The PDK used here is ASAP7 with modified .lib files: the timing, capacitance and power values were changed, while the .lef, .gds and wire RC files are unchanged. All results below are for the modified .lib, and differ from what the original PDK gives.

`config.mk`:
```
export PLATFORM = asap7
export DESIGN_NAME = alu_arbiter
export DESIGN_NICKNAME = d
export VERILOG_FILES = /design/src/rtl/alu_arbiter.sv
export SDC_FILE = /design/constraint.sdc
export NUM_CORES = 1
export LEC_CHECK = 0
export ABC_CLOCK_PERIOD_IN_PS = 290
export BUFFER_PORTS_ARGS = -buffer_cell BUFx2_ASAP7_75t_R
export CORE_MARGIN = 1.5
export CORE_UTILIZATION = 48
export CORNER = TC
export CTS_BUF_LIST = BUFx8_ASAP7_75t_R
export DETAILED_ROUTE_END_ITERATION = 7
export PLACE_DENSITY = 0.9
export REMOVE_ABC_BUFFERS = 1
export SYNTH_ARGS = -nofsm -noshare
export SYNTH_HDL_FRONTEND = slang
export SYNTH_SLANG_ARGS = --single-unit
export TC_NLDM_LIB_FILES = /design/modified/asap7sc7p5t_AO_RVT_TT_nldm_211120.lib /design/modified/asap7sc7p5t_INVBUF_RVT_TT_nldm_220122.lib /design/modified/asap7sc7p5t_OA_RVT_TT_nldm_211120.lib /design/modified/asap7sc7p5t_SIMPLE_RVT_TT_nldm_211120.lib /design/modified/asap7sc7p5t_SEQ_RVT_TT_nldm_220123.lib
export TNS_END_PERCENT = 50
```
`constraint.sdc`:
```
# times in ps, capacitances in fF
create_clock -name clk -period 290 [get_ports clk]
set_input_delay 14.5 -clock clk [delete_from_list [all_inputs] [get_ports clk]]
set_output_delay 14.5 -clock clk [all_outputs]
set_load 3 [all_outputs]
```
`src/rtl/alu_arbiter.sv`:
```
// alu_arbiter: round-robin front end sharing one combinational ALU between two requesters.
// Define ALU_ARB_FLAGCTX_EN for private per-requester flag contexts; default is one shared register.
module alu_arbiter #(
  parameter int DW = 32
) (
  input  logic          clk,
  input  logic          rst,
  input  logic          req0_valid,
  output logic          req0_ready,
  input  logic [DW-1:0] req0_a,
  input  logic [DW-1:0] req0_b,
  input  logic [5:0]    req0_op,
  input  logic          req1_valid,
  output logic          req1_ready,
  input  logic [DW-1:0] req1_a,
  input  logic [DW-1:0] req1_b,
  input  logic [5:0]    req1_op,
  output logic          rsp0_valid,
  input  logic          rsp0_ready,
  output logic          rsp1_valid,
  input  logic          rsp1_ready,
  output logic [DW-1:0] rsp_result,
  output logic [7:0]    rsp_flags,
  output logic [DW-1:0] alu_a,
  output logic [DW-1:0] alu_b,
  output logic [5:0]    alu_op,
  output logic [7:0]    alu_flags_in,
  input  logic [DW-1:0] alu_result,
  input  logic [7:0]    alu_flags_out
);

  typedef enum logic [1:0] {
    IDLE,
    EXEC,
    RESP
  } state_t;

  state_t        r_state;
  logic          r_last;
  logic          r_gnt;
  logic [DW-1:0] r_a;
  logic [DW-1:0] r_b;
  logic [5:0]    r_op;
  logic [DW-1:0] r_result;
  logic [7:0]    r_flags;

`ifdef ALU_ARB_FLAGCTX_EN
  logic [7:0]    r_ctx0;
  logic [7:0]    r_ctx1;
`else
  logic [7:0]    r_ctx;
`endif

  logic w_idle;
  logic w_resp;
  logic w_win0;
  logic w_win1;
  logic w_acc0;
  logic w_acc1;
  logic w_done;

  // last_grant=1 means requester 0 wins a tie
  assign w_win0 = req0_valid & (~req1_valid | r_last);
  assign w_win1 = req1_valid & (~req0_valid | ~r_last);

  assign w_idle = (r_state == IDLE) & ~rst;
  assign w_resp = (r_state == RESP) & ~rst;

  assign req0_ready = w_idle & w_win0;
  assign req1_ready = w_idle & w_win1;

  assign w_acc0 = req0_valid & req0_ready;
  assign w_acc1 = req1_valid & req1_ready;

  assign rsp0_valid = w_resp & ~r_gnt;
  assign rsp1_valid = w_resp & r_gnt;

  assign w_done = (~r_gnt & rsp0_ready) | (r_gnt & rsp1_ready);

  assign rsp_result = r_result;
  assign rsp_flags  = r_flags;

  assign alu_a  = r_a;
  assign alu_b  = r_b;
  assign alu_op = r_op;

`ifdef ALU_ARB_FLAGCTX_EN
  assign alu_flags_in = r_gnt ? r_ctx1 : r_ctx0;
`else
  assign alu_flags_in = r_ctx;
`endif

  always_ff @(posedge clk) begin
    if (rst) begin
      r_state  <= IDLE;
      r_last   <= 1'b1;
      r_gnt    <= 1'b0;
      r_a      <= '0;
      r_b      <= '0;
      r_op     <= '0;
      r_result <= '0;
      r_flags  <= '0;
`ifdef ALU_ARB_FLAGCTX_EN
      r_ctx0   <= '0;
      r_ctx1   <= '0;
`else
      r_ctx    <= '0;
`endif
    end else begin
      unique case (r_state)
        IDLE: begin
          if (w_acc0 | w_acc1) begin
            r_a     <= w_acc1 ? req1_a  : req0_a;
            r_b     <= w_acc1 ? req1_b  : req0_b;
            r_op    <= w_acc1 ? req1_op : req0_op;
            r_gnt   <= w_acc1;
            r_last  <= w_acc1;
            r_state <= EXEC;
          end
        end
        EXEC: begin
          r_result <= alu_result;
          r_flags  <= alu_flags_out;
`ifdef ALU_ARB_FLAGCTX_EN
          if (r_gnt) r_ctx1 <= alu_flags_out;
          else       r_ctx0 <= alu_flags_out;
`else
          r_ctx    <= alu_flags_out;
`endif
          r_state  <= RESP;
        end
        RESP: begin
          if (w_done) r_state <= IDLE;
        end
        default: r_state <= IDLE;
      endcase
    end
  end

endmodule
```
`asap7_excerpts/config.mk`:
```
# Excerpt of asap7/config.mk
# The design's config.mk overrides what is set with ?=.
export DONT_USE_CELLS          = *x1p*_ASAP7* *xp*_ASAP7*
export DONT_USE_CELLS          += SDF* ICG*
export PLACE_DENSITY ?= 0.60
export MIN_ROUTING_LAYER       ?= M2
export MIN_CLK_ROUTING_LAYER   ?= M4
export MAX_ROUTING_LAYER       ?= M7
```
`asap7_excerpts/tech.lef`:
```
# Excerpt of asap7/lef/asap7_tech_1x_201209.lef
LAYER M2
  TYPE ROUTING ;
  DIRECTION HORIZONTAL ;
  WIDTH 0.018 ;
  PITCH 0.045 0.036 ;
END M2
LAYER M3
  TYPE ROUTING ;
  DIRECTION VERTICAL ;
  PITCH 0.036 ;
  WIDTH 0.018 ;
END M3
LAYER M4
  TYPE ROUTING ;
  DIRECTION HORIZONTAL ;
  PITCH 0.048 ;
  WIDTH 0.024 ;
END M4
LAYER M5
  TYPE ROUTING ;
  DIRECTION VERTICAL ;
  PITCH 0.048 ;
  WIDTH 0.024 ;
END M5
LAYER M6
  TYPE ROUTING ;
  DIRECTION HORIZONTAL ;
  PITCH 0.064 ;
  WIDTH 0.032 ;
END M6
LAYER M7
  TYPE ROUTING ;
  DIRECTION VERTICAL ;
  PITCH 0.064 ;
  WIDTH 0.032 ;
  TYPE ROUTING ;
  DIRECTION VERTICAL ;
END M7
# Excerpt of asap7/lef/asap7sc7p5t_28_R_1x_220121a.lef
SITE asap7sc7p5t
  CLASS CORE ;
  SIZE 0.054 BY 0.270 ;
END asap7sc7p5t
```
`asap7_excerpts/setRC.tcl`:
```
# Excerpt of asap7/setRC.tcl
# Resistance in kohm and capacitance in fF, per um of wire. Final timing uses extracted values instead.
set_layer_rc -layer M2 -resistance 4.62311E-02 -capacitance 1.84542E-01
set_layer_rc -layer M3 -resistance 3.63251E-02 -capacitance 1.53955E-01
set_layer_rc -layer M4 -resistance 2.03083E-02 -capacitance 1.89434E-01
set_layer_rc -layer M5 -resistance 1.93005E-02 -capacitance 1.71593E-01
set_layer_rc -layer M6 -resistance 1.18619E-02 -capacitance 1.76146E-01
set_layer_rc -layer M7 -resistance 1.25311E-02 -capacitance 1.47030E-01
set_wire_rc -signal -resistance 3.23151E-02 -capacitance 1.73323E-01
set_wire_rc -clock -resistance 5.13971E-02 -capacitance 1.44549E-01
```
`asap7_excerpts/modified/cells.lib`:
```
/* modified .lib (not the original values) */
/* Excerpt of the modified library that the flow read. Cells: for some kinds of gate, the type with
   the most total area after synthesis (run 1). Some cells of the worst setup path after synthesis
   (run 1) are included. Delay tables are given for some arcs of that path, cut to the rows and
   columns near its slews and loads. Of an arc's conditions, only those that set its delay on the
   path are kept. The other tables are samples, cut to their first index points. Units and nominal
   conditions, the same in each file, are given once. Everything else is left out. */
/* /design/modified/asap7sc7p5t_AO_RVT_TT_nldm_211120.lib (modified) */
library (asap7sc7p5t_AO_RVT_TT_nldm_211120) {
  delay_model : table_lookup;
  capacitive_load_unit (1,ff);
  leakage_power_unit : "1pW";
  time_unit : "1ps";
  voltage_unit : "1V";
  nom_voltage : 0.7;
  lu_table_template (delay_template_7x7_x1) {
    variable_1 : input_net_transition;
    variable_2 : total_output_net_capacitance;
  }
  cell (AO21x1_ASAP7_75t_R) {
    area : 0.08748;
    leakage_power () {
      value : 103.133;
    }
    pin (Y) {
      direction : output;
      function : "(A1 * A2) + (B)";
      max_capacitance : 46.08;
      timing () {
        related_pin : "A1";
        timing_sense : positive_unate;
        timing_type : combinational;
        cell_rise (delay_template_7x7_x1) {
          index_1 ("5, 10");
          index_2 ("0.72, 1.44");
          values ( \
            "18.1748, 21.742", \
            "19.3824, 22.9479" \
          );
        }
      }
    }
    pin (A1) {
      direction : input;
      capacitance : 0.483742;
    }
    pin (A2) {
      direction : input;
      capacitance : 0.495917;
    }
    pin (B) {
      direction : input;
      capacitance : 0.496541;
    }
  }
}
/* /design/modified/asap7sc7p5t_INVBUF_RVT_TT_nldm_220122.lib (modified) */
library (asap7sc7p5t_INVBUF_RVT_TT_nldm_211120) {
  lu_table_template (delay_template_7x7_x1) {
    variable_1 : input_net_transition;
    variable_2 : total_output_net_capacitance;
  }
  power_lut_template (power_template_7x7_x1) {
    variable_1 : input_transition_time;
    variable_2 : total_output_net_capacitance;
  }
  cell (BUFx2_ASAP7_75t_R) {
    area : 0.0729;
    leakage_power () {
      value : 114.598;
    }
    pin (Y) {
      direction : output;
      function : "A";
      max_capacitance : 92.16;
      timing () {
        related_pin : "A";
        timing_sense : positive_unate;
        timing_type : combinational;
        cell_rise (delay_template_7x7_x1) {
          index_1 ("5, 10, 20");
          index_2 ("1.44, 2.88");
          values ( \
            "12.5115, 14.9611", \
            "13.8249, 16.223", \
            "16.2116, 18.6259" \
          );
        }
      }
      internal_power () {
        related_pin : "A";
        rise_power (power_template_7x7_x1) {
          index_1 ("5, 10, 20");
          index_2 ("1.44, 2.88, 5.76");
          values ( \
            "0.189434, 0.198493, 0.206674", \
            "0.185461, 0.193768, 0.203032", \
            "0.177191, 0.182494, 0.188442" \
          );
        }
      }
    }
    pin (A) {
      direction : input;
      capacitance : 0.475508;
    }
  }
  cell (INVx1_ASAP7_75t_R) {
    area : 0.04374;
    leakage_power () {
      value : 33.7648;
    }
    pin (Y) {
      direction : output;
      function : "!A";
      max_capacitance : 46.08;
      timing () {
        related_pin : "A";
        timing_sense : negative_unate;
        timing_type : combinational;
        cell_fall (delay_template_7x7_x1) {
          index_1 ("10, 20, 40");
          index_2 ("2.88, 5.76");
          values ( \
            "12.0178, 19.5609", \
            "14.9054, 22.4346", \
            "19.9124, 28.3897" \
          );
        }
      }
    }
    pin (A) {
      direction : input;
      capacitance : 0.533138;
    }
  }
}
/* /design/modified/asap7sc7p5t_OA_RVT_TT_nldm_211120.lib (modified) */
library (asap7sc7p5t_OA_RVT_TT_nldm_211120) {
  lu_table_template (delay_template_7x7_x1) {
    variable_1 : input_net_transition;
    variable_2 : total_output_net_capacitance;
  }
  power_lut_template (power_template_7x7_x1) {
    variable_1 : input_transition_time;
    variable_2 : total_output_net_capacitance;
  }
  cell (OA211x2_ASAP7_75t_R) {
    area : 0.11664;
    leakage_power () {
      value : 83.9764;
    }
    pin (Y) {
      direction : output;
      function : "(A1 * B * C) + (A2 * B * C)";
      max_capacitance : 92.16;
      timing () {
        related_pin : "B";
        timing_sense : positive_unate;
        timing_type : combinational;
        when : "(A1 * !A2 * C)";
        cell_rise (delay_template_7x7_x1) {
          index_1 ("5, 10, 20, 40");
          index_2 ("1.44, 2.88");
          values ( \
            "30.9141, 35.6823", \
            "32.3835, 37.1468", \
            "35.1341, 39.8951", \
            "40.5665, 45.2397" \
          );
        }
      }
      internal_power () {
        related_pin : "C";
        when : "(!A1 * A2 * B)";
        rise_power (power_template_7x7_x1) {
          index_1 ("5, 10");
          index_2 ("1.44, 2.88, 5.76");
          values ( \
            "0.200696, 0.207288, 0.215711", \
            "0.198594, 0.205335, 0.214336" \
          );
        }
      }
    }
    pin (A1) {
      direction : input;
      capacitance : 0.458806;
    }
    pin (A2) {
      direction : input;
      capacitance : 0.485894;
    }
    pin (B) {
      direction : input;
      capacitance : 0.370183;
    }
    pin (C) {
      direction : input;
      capacitance : 0.380187;
    }
  }
}
/* /design/modified/asap7sc7p5t_SIMPLE_RVT_TT_nldm_211120.lib (modified) */
library (asap7sc7p5t_SIMPLE_RVT_TT_nldm_211120) {
  lu_table_template (delay_template_7x7_x1) {
    variable_1 : input_net_transition;
    variable_2 : total_output_net_capacitance;
  }
  cell (AND4x1_ASAP7_75t_R) {
    area : 0.10206;
    leakage_power () {
      value : 64.4895;
    }
    pin (Y) {
      direction : output;
      function : "(A * B * C * D)";
      max_capacitance : 46.08;
      timing () {
        related_pin : "A";
        timing_sense : positive_unate;
        timing_type : combinational;
        cell_rise (delay_template_7x7_x1) {
          index_1 ("5, 10");
          index_2 ("0.72, 1.44, 2.88");
          values ( \
            "30.3786, 35.1369, 43.1888", \
            "31.6807, 36.4796, 44.4722" \
          );
        }
      }
    }
    pin (A) {
      direction : input;
      capacitance : 0.404342;
    }
    pin (B) {
      direction : input;
      capacitance : 0.375714;
    }
    pin (C) {
      direction : input;
      capacitance : 0.373527;
    }
    pin (D) {
      direction : input;
      capacitance : 0.38609;
    }
  }
  cell (NAND2x1_ASAP7_75t_R) {
    area : 0.08748;
    leakage_power () {
      value : 70.2513;
    }
    pin (Y) {
      direction : output;
      function : "(!A) + (!B)";
      max_capacitance : 46.08;
      timing () {
        related_pin : "B";
        timing_sense : negative_unate;
        timing_type : combinational;
        cell_rise (delay_template_7x7_x1) {
          index_1 ("10, 20, 40, 80");
          index_2 ("0.72, 1.44");
          values ( \
            "11.4831, 14.8805", \
            "15.0385, 18.9613", \
            "20.0868, 25.4389", \
            "27.2926, 34.687" \
          );
        }
      }
    }
    pin (A) {
      direction : input;
      capacitance : 0.792146;
    }
    pin (B) {
      direction : input;
      capacitance : 0.792265;
    }
  }
  cell (NOR2x1_ASAP7_75t_R) {
    area : 0.08748;
    leakage_power () {
      value : 44.3139;
    }
    pin (Y) {
      direction : output;
      function : "(!A * !B)";
      max_capacitance : 46.08;
      timing () {
        related_pin : "A";
        timing_sense : negative_unate;
        timing_type : combinational;
        cell_rise (delay_template_7x7_x1) {
          index_1 ("5, 10");
          index_2 ("0.72, 1.44");
          values ( \
            "11.6802, 15.211", \
            "13.5724, 17.1312" \
          );
        }
      }
    }
    pin (A) {
      direction : input;
      capacitance : 0.86117;
    }
    pin (B) {
      direction : input;
      capacitance : 0.874775;
    }
  }
  cell (OR3x1_ASAP7_75t_R) {
    area : 0.08748;
    leakage_power () {
      value : 60.2598;
    }
    pin (Y) {
      direction : output;
      function : "(A) + (B) + (C)";
      max_capacitance : 46.08;
    }
    pin (A) {
      direction : input;
      capacitance : 0.556018;
    }
    pin (B) {
      direction : input;
      capacitance : 0.519878;
    }
    pin (C) {
      direction : input;
      capacitance : 0.520147;
    }
  }
  cell (OR4x1_ASAP7_75t_R) {
    area : 0.10206;
    pin (Y) {
      direction : output;
      function : "(A) + (B) + (C) + (D)";
      max_capacitance : 46.08;
      timing () {
        related_pin : "B";
        timing_sense : positive_unate;
        timing_type : combinational;
        cell_fall (delay_template_7x7_x1) {
          index_1 ("10, 20, 40, 80");
          index_2 ("2.88, 5.76, 11.52");
          values ( \
            "47.41, 58.7778, 79.0914", \
            "49.6446, 61.0212, 81.3207", \
            "54.452, 65.816, 86.07", \
            "62.3043, 73.9867, 94.4516" \
          );
        }
      }
    }
    pin (A) {
      direction : input;
      capacitance : 0.560404;
    }
    pin (B) {
      direction : input;
      capacitance : 0.518744;
    }
    pin (C) {
      direction : input;
      capacitance : 0.51491;
    }
    pin (D) {
      direction : input;
      capacitance : 0.533198;
    }
  }
}
/* /design/modified/asap7sc7p5t_SEQ_RVT_TT_nldm_220123.lib (modified) */
library (asap7sc7p5t_SEQ_RVT_TT_nldm_220123) {
  lu_table_template (delay_template_7x7) {
    variable_1 : input_net_transition;
    variable_2 : total_output_net_capacitance;
  }
  power_lut_template (passive_power_template_7x1) {
    variable_1 : input_transition_time;
  }
  cell (DFFHQNx1_ASAP7_75t_R) {
    area : 0.2916;
    leakage_power () {
      value : 105.679;
    }
    pin (QN) {
      direction : output;
      function : "IQN";
      max_capacitance : 46.08;
      timing () {
        related_pin : "CLK";
        timing_sense : non_unate;
        timing_type : rising_edge;
        cell_rise (delay_template_7x7) {
          index_1 ("5, 10");
          index_2 ("0.72, 1.44");
          values ( \
            "51.1053, 56.4168", \
            "52.9863, 58.3038" \
          );
        }
      }
    }
    pin (CLK) {
      direction : input;
      capacitance : 0.34181;
      internal_power () {
        when : "(!D * !QN)";
        fall_power (passive_power_template_7x1) {
          index_1 ("5, 10");
          values ( \
            "0.682866, 0.678782" \
          );
        }
      }
    }
    pin (D) {
      direction : input;
      capacitance : 0.402352;
    }
    ff (IQN,IQNN) {
      clocked_on : "CLK";
      next_state : "!D";
    }
  }
}
```
The following results are with the modified .lib, not the original.
* Word level (Yosys, flattened, before mapping)
Cells that the tools add are included.
W data, S select, Z words.
** Storage, ports and cells
- Register bits after elaboration :: 114
- Latch bits :: 0
- Memory bits (writable) :: 0
- Memory bits (read-only) :: 0
- Input port bits :: 186
- Memories :: 0
** Operators by class
- $add $sub $neg :: 0
- Multipliers :: 0
- Div/mod/pow operators :: 0
- Order comparisons :: 0
- Equality and inequality tests :: 4
- Shifts and indexed selects :: 0
- Multiplexer cells :: 6
- Bitwise gates (word level) :: 21
- Reduce and logical (&&, ||, !) cells :: 3
** Operators by type and width (count)
- $mux W32 :: 2
- $and A1 B1 Y1 :: 12
- $mux W6 :: 1
- $pmux W2 S3 :: 1
- $not A1 Y1 :: 5
- $mux W2 :: 2
- $or A1 B1 Y1 :: 4
- $reduce_and A2 Y1 :: 2
- $eq A2 B1 Y1 const B :: 1
- $eq A2 B2 Y1 const B :: 1
- $logic_not A2 Y1 :: 1
- $ne A2 B1 Y1 const B :: 1
- $ne A2 B2 Y1 const B :: 1

* Logic depth before layout (Yosys ltp)
Gate-level depths: netlist (run 1).
- Depth in word-level cells :: 8
- Gate-level depth with buffers :: 8

* Least setup slack after synthesis (run 1)
OpenSTA, ideal clock, no wires.
- Path type :: register to register
- Start :: register r_state[0]
- End :: register r_b[23] (netlist: alu_b[23])
- Setup time :: 11.6 ps
- Data arrival time :: 231.0 ps
- Data required time :: 278.4 ps
- Path slack :: 47.4 ps
- Cell stages (with the launch flop) :: 8
- Buffers on the path :: 3
- Period minus slack after synthesis :: 242.6 ps
- Cells stage by stage :: DFFHQNx1 > INVx1 > OR4x1 > BUFx3 > BUFx2 > NAND2x1 > OA211x2 > BUFx2
** Between the ends
- Longest elaborated chain between the ends :: 6
** Ends and longest elaborated chain
- start, declared :: RTL line 38 : state_t r_state;
- start signal, assigned :: RTL line 95 : r_state <= IDLE;
- start signal, assigned :: RTL line 118 : r_state <= EXEC;
- start signal, assigned :: RTL line 130 : r_state <= RESP;
- $logic_not A2 Y1 (*) :: RTL line 66, 110
- $and A1 B1 Y1 :: RTL line 66 : assign w_idle = (r_state == IDLE) & ~rst;
- $and A1 B1 Y1 (on tied branches) :: RTL line 69, 70
- $and A1 B1 Y1 (on tied branches) :: RTL line 72, 73
- $or A1 B1 Y1 :: RTL line 112 : if (w_acc0 | w_acc1) begin
- $reduce_and A2 Y1 (no line)
- end signal, assigned :: RTL line 114 : r_b <= w_acc1 ? req1_b : req0_b;
- end, declared :: RTL line 42 : logic [DW-1:0] r_b;
Mark *: on every way between the ends. The rest lies on a longest branch, timed or not.
A chain may end at the register's enable or synchronous reset.

* Worst setup path after layout (run 1)
- Start :: register r_last
- End :: register r_b[13] (netlist: alu_b[13])
** Between the ends
- Longest elaborated chain between the ends :: 7
** Ends and longest elaborated chain
- start, declared :: RTL line 39 : logic r_last;
- start signal, assigned :: RTL line 117 : r_last <= w_acc1;
- $not A1 Y1 :: RTL line 64 : assign w_win1 = req1_valid & (~req0_valid | ~r_last);
- $or A1 B1 Y1 :: RTL line 64
- $and A1 B1 Y1 :: RTL line 64
- $and A1 B1 Y1 :: RTL line 70 : assign req1_ready = w_idle & w_win1;
- $and A1 B1 Y1 :: RTL line 73 : assign w_acc1 = req1_valid & req1_ready;
- $or A1 B1 Y1 :: RTL line 112
- $reduce_and A2 Y1 (no line)
Several ways; a longest one is shown, not always the timed one.

* Use of the excerpt's cells after synthesis (run 1)
** Instances and area
- DFFHQNx1 :: count 114, total area 33.242 µm²
- OA211x2 :: count 180, total area 20.995 µm²
- BUFx2 :: count 177, total area 12.903 µm²
- AO21x1 :: count 111, total area 9.710 µm²
- NAND2x1 :: count 71, total area 6.211 µm²
- INVx1 :: count 117, total area 5.118 µm²
- OR3x1 :: count 4, total area 0.350 µm²
- NOR2x1 :: count 2, total area 0.175 µm²
- AND4x1 :: count 1, total area 0.102 µm²
- OR4x1 :: count 1, total area 0.102 µm²
- types not in the excerpt (10) :: count 106, total area 10.702 µm²
- all cells :: count 884, total area 99.611 µm²

* Worst setup path after synthesis (run 1), arc by arc
OpenSTA, ideal clock, no wires.
** Launch
- Path type :: register to register
- Launch clock arrival :: 0.0 ps
** Arcs
- DFFHQNx1 :: arc CLK -> QN, transitions rise -> rise, input slew 0.0 ps, fanout 3, load 1.28 fF, arc delay 53.4 ps, output arrival 53.4 ps
- INVx1 :: arc A -> Y, transitions rise -> fall, input slew 25.4 ps, fanout 9, load 4.72 fF, arc delay 21.2 ps, output arrival 74.6 ps
- OR4x1 :: arc B -> Y, transitions fall -> fall, input slew 28.8 ps, fanout 6, load 2.94 fF, arc delay 52.0 ps, output arrival 126.6 ps
- BUFx3 :: arc A -> Y, transitions fall -> fall, input slew 30.0 ps, fanout 10, load 6.31 fF, arc delay 23.2 ps, output arrival 149.8 ps
- BUFx2 :: arc A -> Y, transitions fall -> fall, input slew 13.9 ps, fanout 10, load 7.66 fF, arc delay 24.2 ps, output arrival 174.0 ps
- NAND2x1 :: arc B -> Y, transitions fall -> rise, input slew 21.8 ps, fanout 1, load 0.37 fF, arc delay 13.5 ps, output arrival 187.5 ps
- OA211x2 :: arc B -> Y, transitions rise -> rise, input slew 16.5 ps, fanout 1, load 0.48 fF, arc delay 31.0 ps, output arrival 218.5 ps
- BUFx2 :: arc A -> Y, transitions rise -> rise, input slew 11.7 ps, fanout 1, load 0.40 fF, arc delay 12.5 ps, output arrival 231.0 ps
** At the end point
- Data arrival time :: 231.0 ps
- Data required time :: 278.4 ps
- Path slack :: 47.4 ps

The following results are with the modified .lib, not the original.
==> flow_metrics.tcl, run 1 <==
set metrics [dict create \
    critPathLaunch "r_last" \
    clock_latency_ps 42 \
    die-width_um 17.4 \
    required_ps 317 \
    antenna_left 0 \
    detailed_place.area_um2 112 \
    worst_r2r_path_depth 4 \
    grt_pass1_wl_mm 4.09 \
    syn-mean-instance-area_um2 0.113 \
    setup-tns-final_ps 0 \
    die_h_um 17.4 \
    floorplan.initialDensity 0.494 \
    htree_levels 4 \
    final_common_cell "BUFx2" \
    timing_hold_violations_final 0 \
    synthToLayoutAreaGrowth_pct 16.7 \
    p_int_uw 1180 \
    cts.repair.resized 0 \
    ios 308 \
    postCtsSetupBuffers 0 \
    netlist-cell-type-count 20 \
    period_share 0.915 \
    worst_slew_pin_slew_ps 167 \
    timing.reg2reg.setup_slack_ps 25 \
    post_synth_main_area_contributors "DFFHQNx1, OA211x2, BUFx2, AO21x1, OA21x2" \
    result_of_the_run "completed" \
    remaining_drc_errors 0 \
    yosys_warnings 1 \
    clkSlewWorstSetupHoldPaths_ps 10 \
    antenna_cells 0 \
    maxClockFrequency_ghz 3.77 \
    cts_sinks 114 \
    globalRouteTotalUtil 0.104 \
    synthDominantCellAreaShare 0.334 \
    setup_repair_after_global_routing_missed_its_margin "no" \
    avgViaCountPerCell 7.28 \
    post_synthesis_sequential_area_ratio 0.334 \
    setup_viol_count_final 0 \
    post_synth_inst_count 884 \
    drive_above_1_share 0.591 \
    placement_rows 52 \
    r2r_start "r_last" \
    endpoint_kind "flip-flop" \
    max_clock_buf_depth 2 \
    worst_clock_skew_ps 2.12 \
    power.share.sequential 0.423 \
    hpwlAfterDp_mm 1.96 \
    worst_r2r_endpoint "alu_b[13]" \
    path_max_fanout 69 \
    root_buffer "BUFx8" \
    final_nets 1217 \
    crit_path_start_kind "flip-flop" \
    vdd.ir_drop.worst_mv 3.94 \
    pwr_density_cell_mw_per_mm2 13600 \
    max_slew_margin 0.478 \
    drv_cap 0 \
    worst_hold_path_endpoint "rsp_result[28]" \
    drv_slew 0 \
    comb_power_share 0.309 \
    period_minus_slack_ps 265 \
    power.share.switching 0.248 \
    cts_hold_buf 2 \
    number_of_synthesized_register_bits 114 \
    min_path_type "input pin to flip-flop" \
    cp.arrival_ps 292 \
    power.net_switching_uw 391 \
    layout.cells.most_common_list "BUFx2, OA211x2, INVx1" \
    detailedRoute.firstPassIterationCount 4 \
    drt_iter0_markers 248 \
    first_global_vias 7657 \
    gp_congestion 0.565 \
    final_cell_area_um2 116 \
    power.static_leakage_uw 0.0680 \
    via_count 8347 \
    cts_bufs_inserted 17 \
    cts_tree "done" \
    synth_area_um2 99.6 \
    synth_top_cell_by_area "DFFHQNx1" \
    routed_len_inst_um 2.37 \
    detail_route.wirelength_mm 2.72 \
    clockPowerShare 0.269 \
    grt-ovfl-total 0 \
    floorplan.die_area_um2 303 \
    grt_max_degree 112 \
    io_buffer_count 307 \
    worst-setup-path-type "flip-flop to flip-flop" \
    min-delay-start "alu_result[28]" \
    holdPathStages 2 \
    final_core_util 0.577 \
    worst_hold_slack_ps 4.21 \
    core_um2 202 \
]
## cell families after synthesis
logic type             Yosys count  share of synthesized area
AOI/OAI and AO/OA              366                      0.387
buffers and inverters          322                      0.207
DFF                            114                      0.334
and+or+nand+nor                 82                     0.0723
## layer usage
layer	vias up	GRT usage	wire length, um
M7	-	0	0
M6	0	0	0
M5	2	0.0406	153
M4	149	0.0720	515
M3	776	0.178	1120
M2	4229	0.228	936
M1	3191	-	-
## Yosys cell counts (all sizes together)
cell type	number
OR3	4
AO21	111
OR2	1
OA21	70
AND2	1
OA211	180
NAND2	71
AOI21	2
OAI21	1
OR4	1
NOR2	2
BUF	205
AND3	1
AND4	1
OAI22	1
INV	117
AOI211	1
DFFHQN	114
## through the flow
| stage | power, uW | setup slack, ps | instances |
|---|---|---|---|
| after floorplan | 1070 | -396 | 679 |
| after global placement | 1160 | 53.3 | 1114 |
| after detailed placement | 1160 | 52.9 | 1114 |
| after CTS | 1580 | 33.8 | 1147 |
| after global routing | 1620 | 29.0 | 1147 |
| final | 1580 | 24.7 | 1147 |
## how the worst max path moves through the flow
stage                      end  slack (ps)  cells past startpoint
floorplan             alu_a[0]        -396                      4
global placement     alu_a[20]          53                      4
detailed placement   alu_a[28]          53                      6
CTS                 req1_ready          34                      5
global route         alu_b[26]          29                      4
finish               alu_b[13]          25                      4
## power groups by stage
stage / combinational (uW) / sequential (uW) / clock (uW)
finish: 486 / 667 / 423
global route: 506 / 669 / 441
CTS: 488 / 667 / 424
detailed placement: 486 / 678 / 0
global placement: 481 / 678 / 0
floorplan: 391 / 681 / 0
## sequential cells by signal (all words and copies together) (netlist names)
signal,flops
alu_a,32
alu_b,32
alu_op,6
r_gnt,1
r_last,1
r_state,2
rsp_flags,8
rsp_result,32
## area by class of cell
class	instances	area, um2
Tap cell	104	3.03
Inverter	117	5.13
Clock buffer	19	3.32
Timing Repair Buffer	333	25.0
Multi-Input combinational cell	448	45.7
Sequential cell	114	33.3
Clock inverter	12	0.787
Fill cell	1031	85.4
## worst max-delay path, stage by stage, from the launching register on
cell and delay [ps]:
DFFHQNx2 68, OAI21x1 26, BUFx6f 22, OA21x2 52, OA211x2 30
(Power assumes the default switching activity.)
==> run 2, diff against run 1 <==
--- a/config.mk
+++ b/config.mk
@@ -12,7 +12,8 @@
 export CORNER = TC
 export CTS_BUF_LIST = BUFx8_ASAP7_75t_R
 export DETAILED_ROUTE_END_ITERATION = 7
-export PLACE_DENSITY = 0.9
+export HOLD_SLACK_MARGIN = 15.0
+export PLACE_DENSITY = 0.76
 export REMOVE_ABC_BUFFERS = 1
 export SYNTH_ARGS = -nofsm -noshare
 export SYNTH_HDL_FRONTEND = slang
The following results are with the modified .lib, not the original.
==> flow_metrics.tcl, run 2 (same netlist as run 1, synthesis figures left out) <==
set metrics [dict create \
    drt_iter0_markers 251 \
    worst_hold_slack_ps 17.3 \
    pwr_density_cell_mw_per_mm2 13400 \
    setup_viol_count_final 8 \
    gp_congestion 0.559 \
    cp-endpoint "alu_a[29]" \
    maxClockFrequency_ghz 3.43 \
    detail_route.wirelength_mm 2.79 \
    max_slew_margin 0.413 \
    globalRouteTotalUtil 0.107 \
    period_minus_slack_ps 292 \
    drive_above_1_share 0.604 \
    stdcell_count 1182 \
    worst_clock_skew_ps 1.77 \
    vdd.ir_drop.worst_mv 3.68 \
    worst-setup-path-type "flip-flop to flip-flop" \
    critPathLaunch "r_state[0]" \
    power.static_leakage_uw 0.0700 \
    placement_rows 52 \
    worst_slew_pin_slew_ps 188 \
    routed_len_inst_um 2.36 \
    cts_sinks 114 \
    io_buffer_count 307 \
    die-width_um 17.4 \
    ios 308 \
    core_um2 202 \
    crit_path_start_kind "flip-flop" \
    timing_hold_violations_final 0 \
    grt_max_degree 112 \
    fin_total_pwr_uw 1600 \
    endpoint_kind "flip-flop" \
    clkSlewWorstSetupHoldPaths_ps 9 \
    min_path_type "input pin to flip-flop" \
    drv_cap 0 \
    r2r_start "r_state[0]" \
    final_nets 1254 \
    path_max_fanout 77 \
    die_h_um 17.4 \
    final_common_cell "BUFx2" \
    required_ps 323 \
    setup-tns-final_ps -7.10 \
    htree_levels 4 \
    worst_r2r_path_depth 5 \
    hpwlAfterDp_mm 1.87 \
    worst_r2r_endpoint "alu_a[29]" \
    floorplan.initialDensity 0.494 \
    post-route-worst-setup-slack_ps -1.60 \
    floorplan.die_area_um2 303 \
    timing.reg2reg.setup_slack_ps -2 \
    grt-ovfl-total 0 \
    failed_checks "negative setup slack" \
    setup_repair_after_global_routing_missed_its_margin "no" \
    period_share 1.01 \
    via_count 8480 \
    clock_latency_ps 41 \
    result_of_the_run "complete, but fails checks" \
    antenna_left 0 \
    drv_slew 0 \
    remaining_drc_errors 0 \
    layout.cells.most_common_list "BUFx2, OA211x2, INVx1" \
    first_global_vias 7632 \
    root_buffer "BUFx8" \
    max_clock_buf_depth 2 \
    detailedRoute.firstPassIterationCount 4 \
    antenna_cells 0 \
    grt_pass1_wl_mm 4.16 \
    cp.arrival_ps 325 \
    synthToLayoutAreaGrowth_pct 19.4 \
    dp.cells 1107 \
    cts_tree "done" \
    avgViaCountPerCell 7.17 \
    cts_bufs_inserted 17 \
]
[run 2: cell types whose count changed in the layout (fill, tap and decap cells not counted)]
cell,delta
BUFx10,+1
BUFx3,-5
BUFx2,+44
BUFx4f,+1
BUFx6f,-4
INVx4,-1
INVx3,-4
BUFx8,+3
[run 2: report_power, final]
group | leakage [uW] | switching, uW | internal (uW) | total [uW]
Clock | 0.00465 | 146 | 287 | 434
Sequential | 0.0118 | 22.8 | 644 | 667
Combinational | 0.0535 | 208 | 289 | 497
[run 2: cell type report]
class	instances	area [um2]
clock buffer	22	3.85
clock inverter	7	0.408
fill	1046	82.7
inverter	117	5.13
multi-input combinational	448	45.7
sequential	114	33.3
tap	104	3.03
timing repair buffer	370	27.5
[run 2: what timing repair did]
item                                    CTS  global route
endpoints found under the setup margin    0            22
setup buffers                             0             0
resized for setup                         0             3
hold buffers                             44             2
hold endpoints to repair                 43             2
[run 2: critical path, cell delays in order (launching register included)]
cell	delay (ps)
DFFHQNx1	59
INVx1	14
OR4x1	46
BUFx6f	23
AO21x1	48
OA211x2	36
[run 2: routing by layer]
metal / up-vias / wire (um) / GRT usage / part of all wire
M3: 712 / 1130 / 0.176 / 0.40
M5: 4 / 167 / 0.0452 / 0.060
M4: 154 / 513 / 0.0752 / 0.18
M6: 0 / 0 / 0 / 0
M7: - / 0 / 0 / 0
M1: 3263 / - / - / -
M2: 4347 / 978 / 0.237 / 0.35
[run 2: per-stage QoR]
stage | utilization | cell area (um2) | worst slack [ps]
6_report | 0.590 | 119 | -1.60
3_5_place_dp | 0.552 | 111 | 34.6
4_1_cts | 0.589 | 119 | 4.79
2_1_floorplan | - | 84.1 | -396
3_3_place_gp | 0.552 | 111 | 36.4
5_1_grt | 0.590 | 119 | 3.63
[run 2: how the worst min path moves through the flow]
stage                     to        startpoint  cells after the start  slack, ps
2_1_floorplan     r_state[1]               rst                      1          8
3_3_place_gp      r_state[1]               rst                      2         29
3_5_place_dp      r_state[1]               rst                      2         30
4_1_cts         rsp_flags[2]  alu_flags_out[2]                      3         16
5_1_grt        rsp_result[7]     alu_result[7]                      3         15
6_report        rsp_flags[3]  alu_flags_out[3]                      3         17
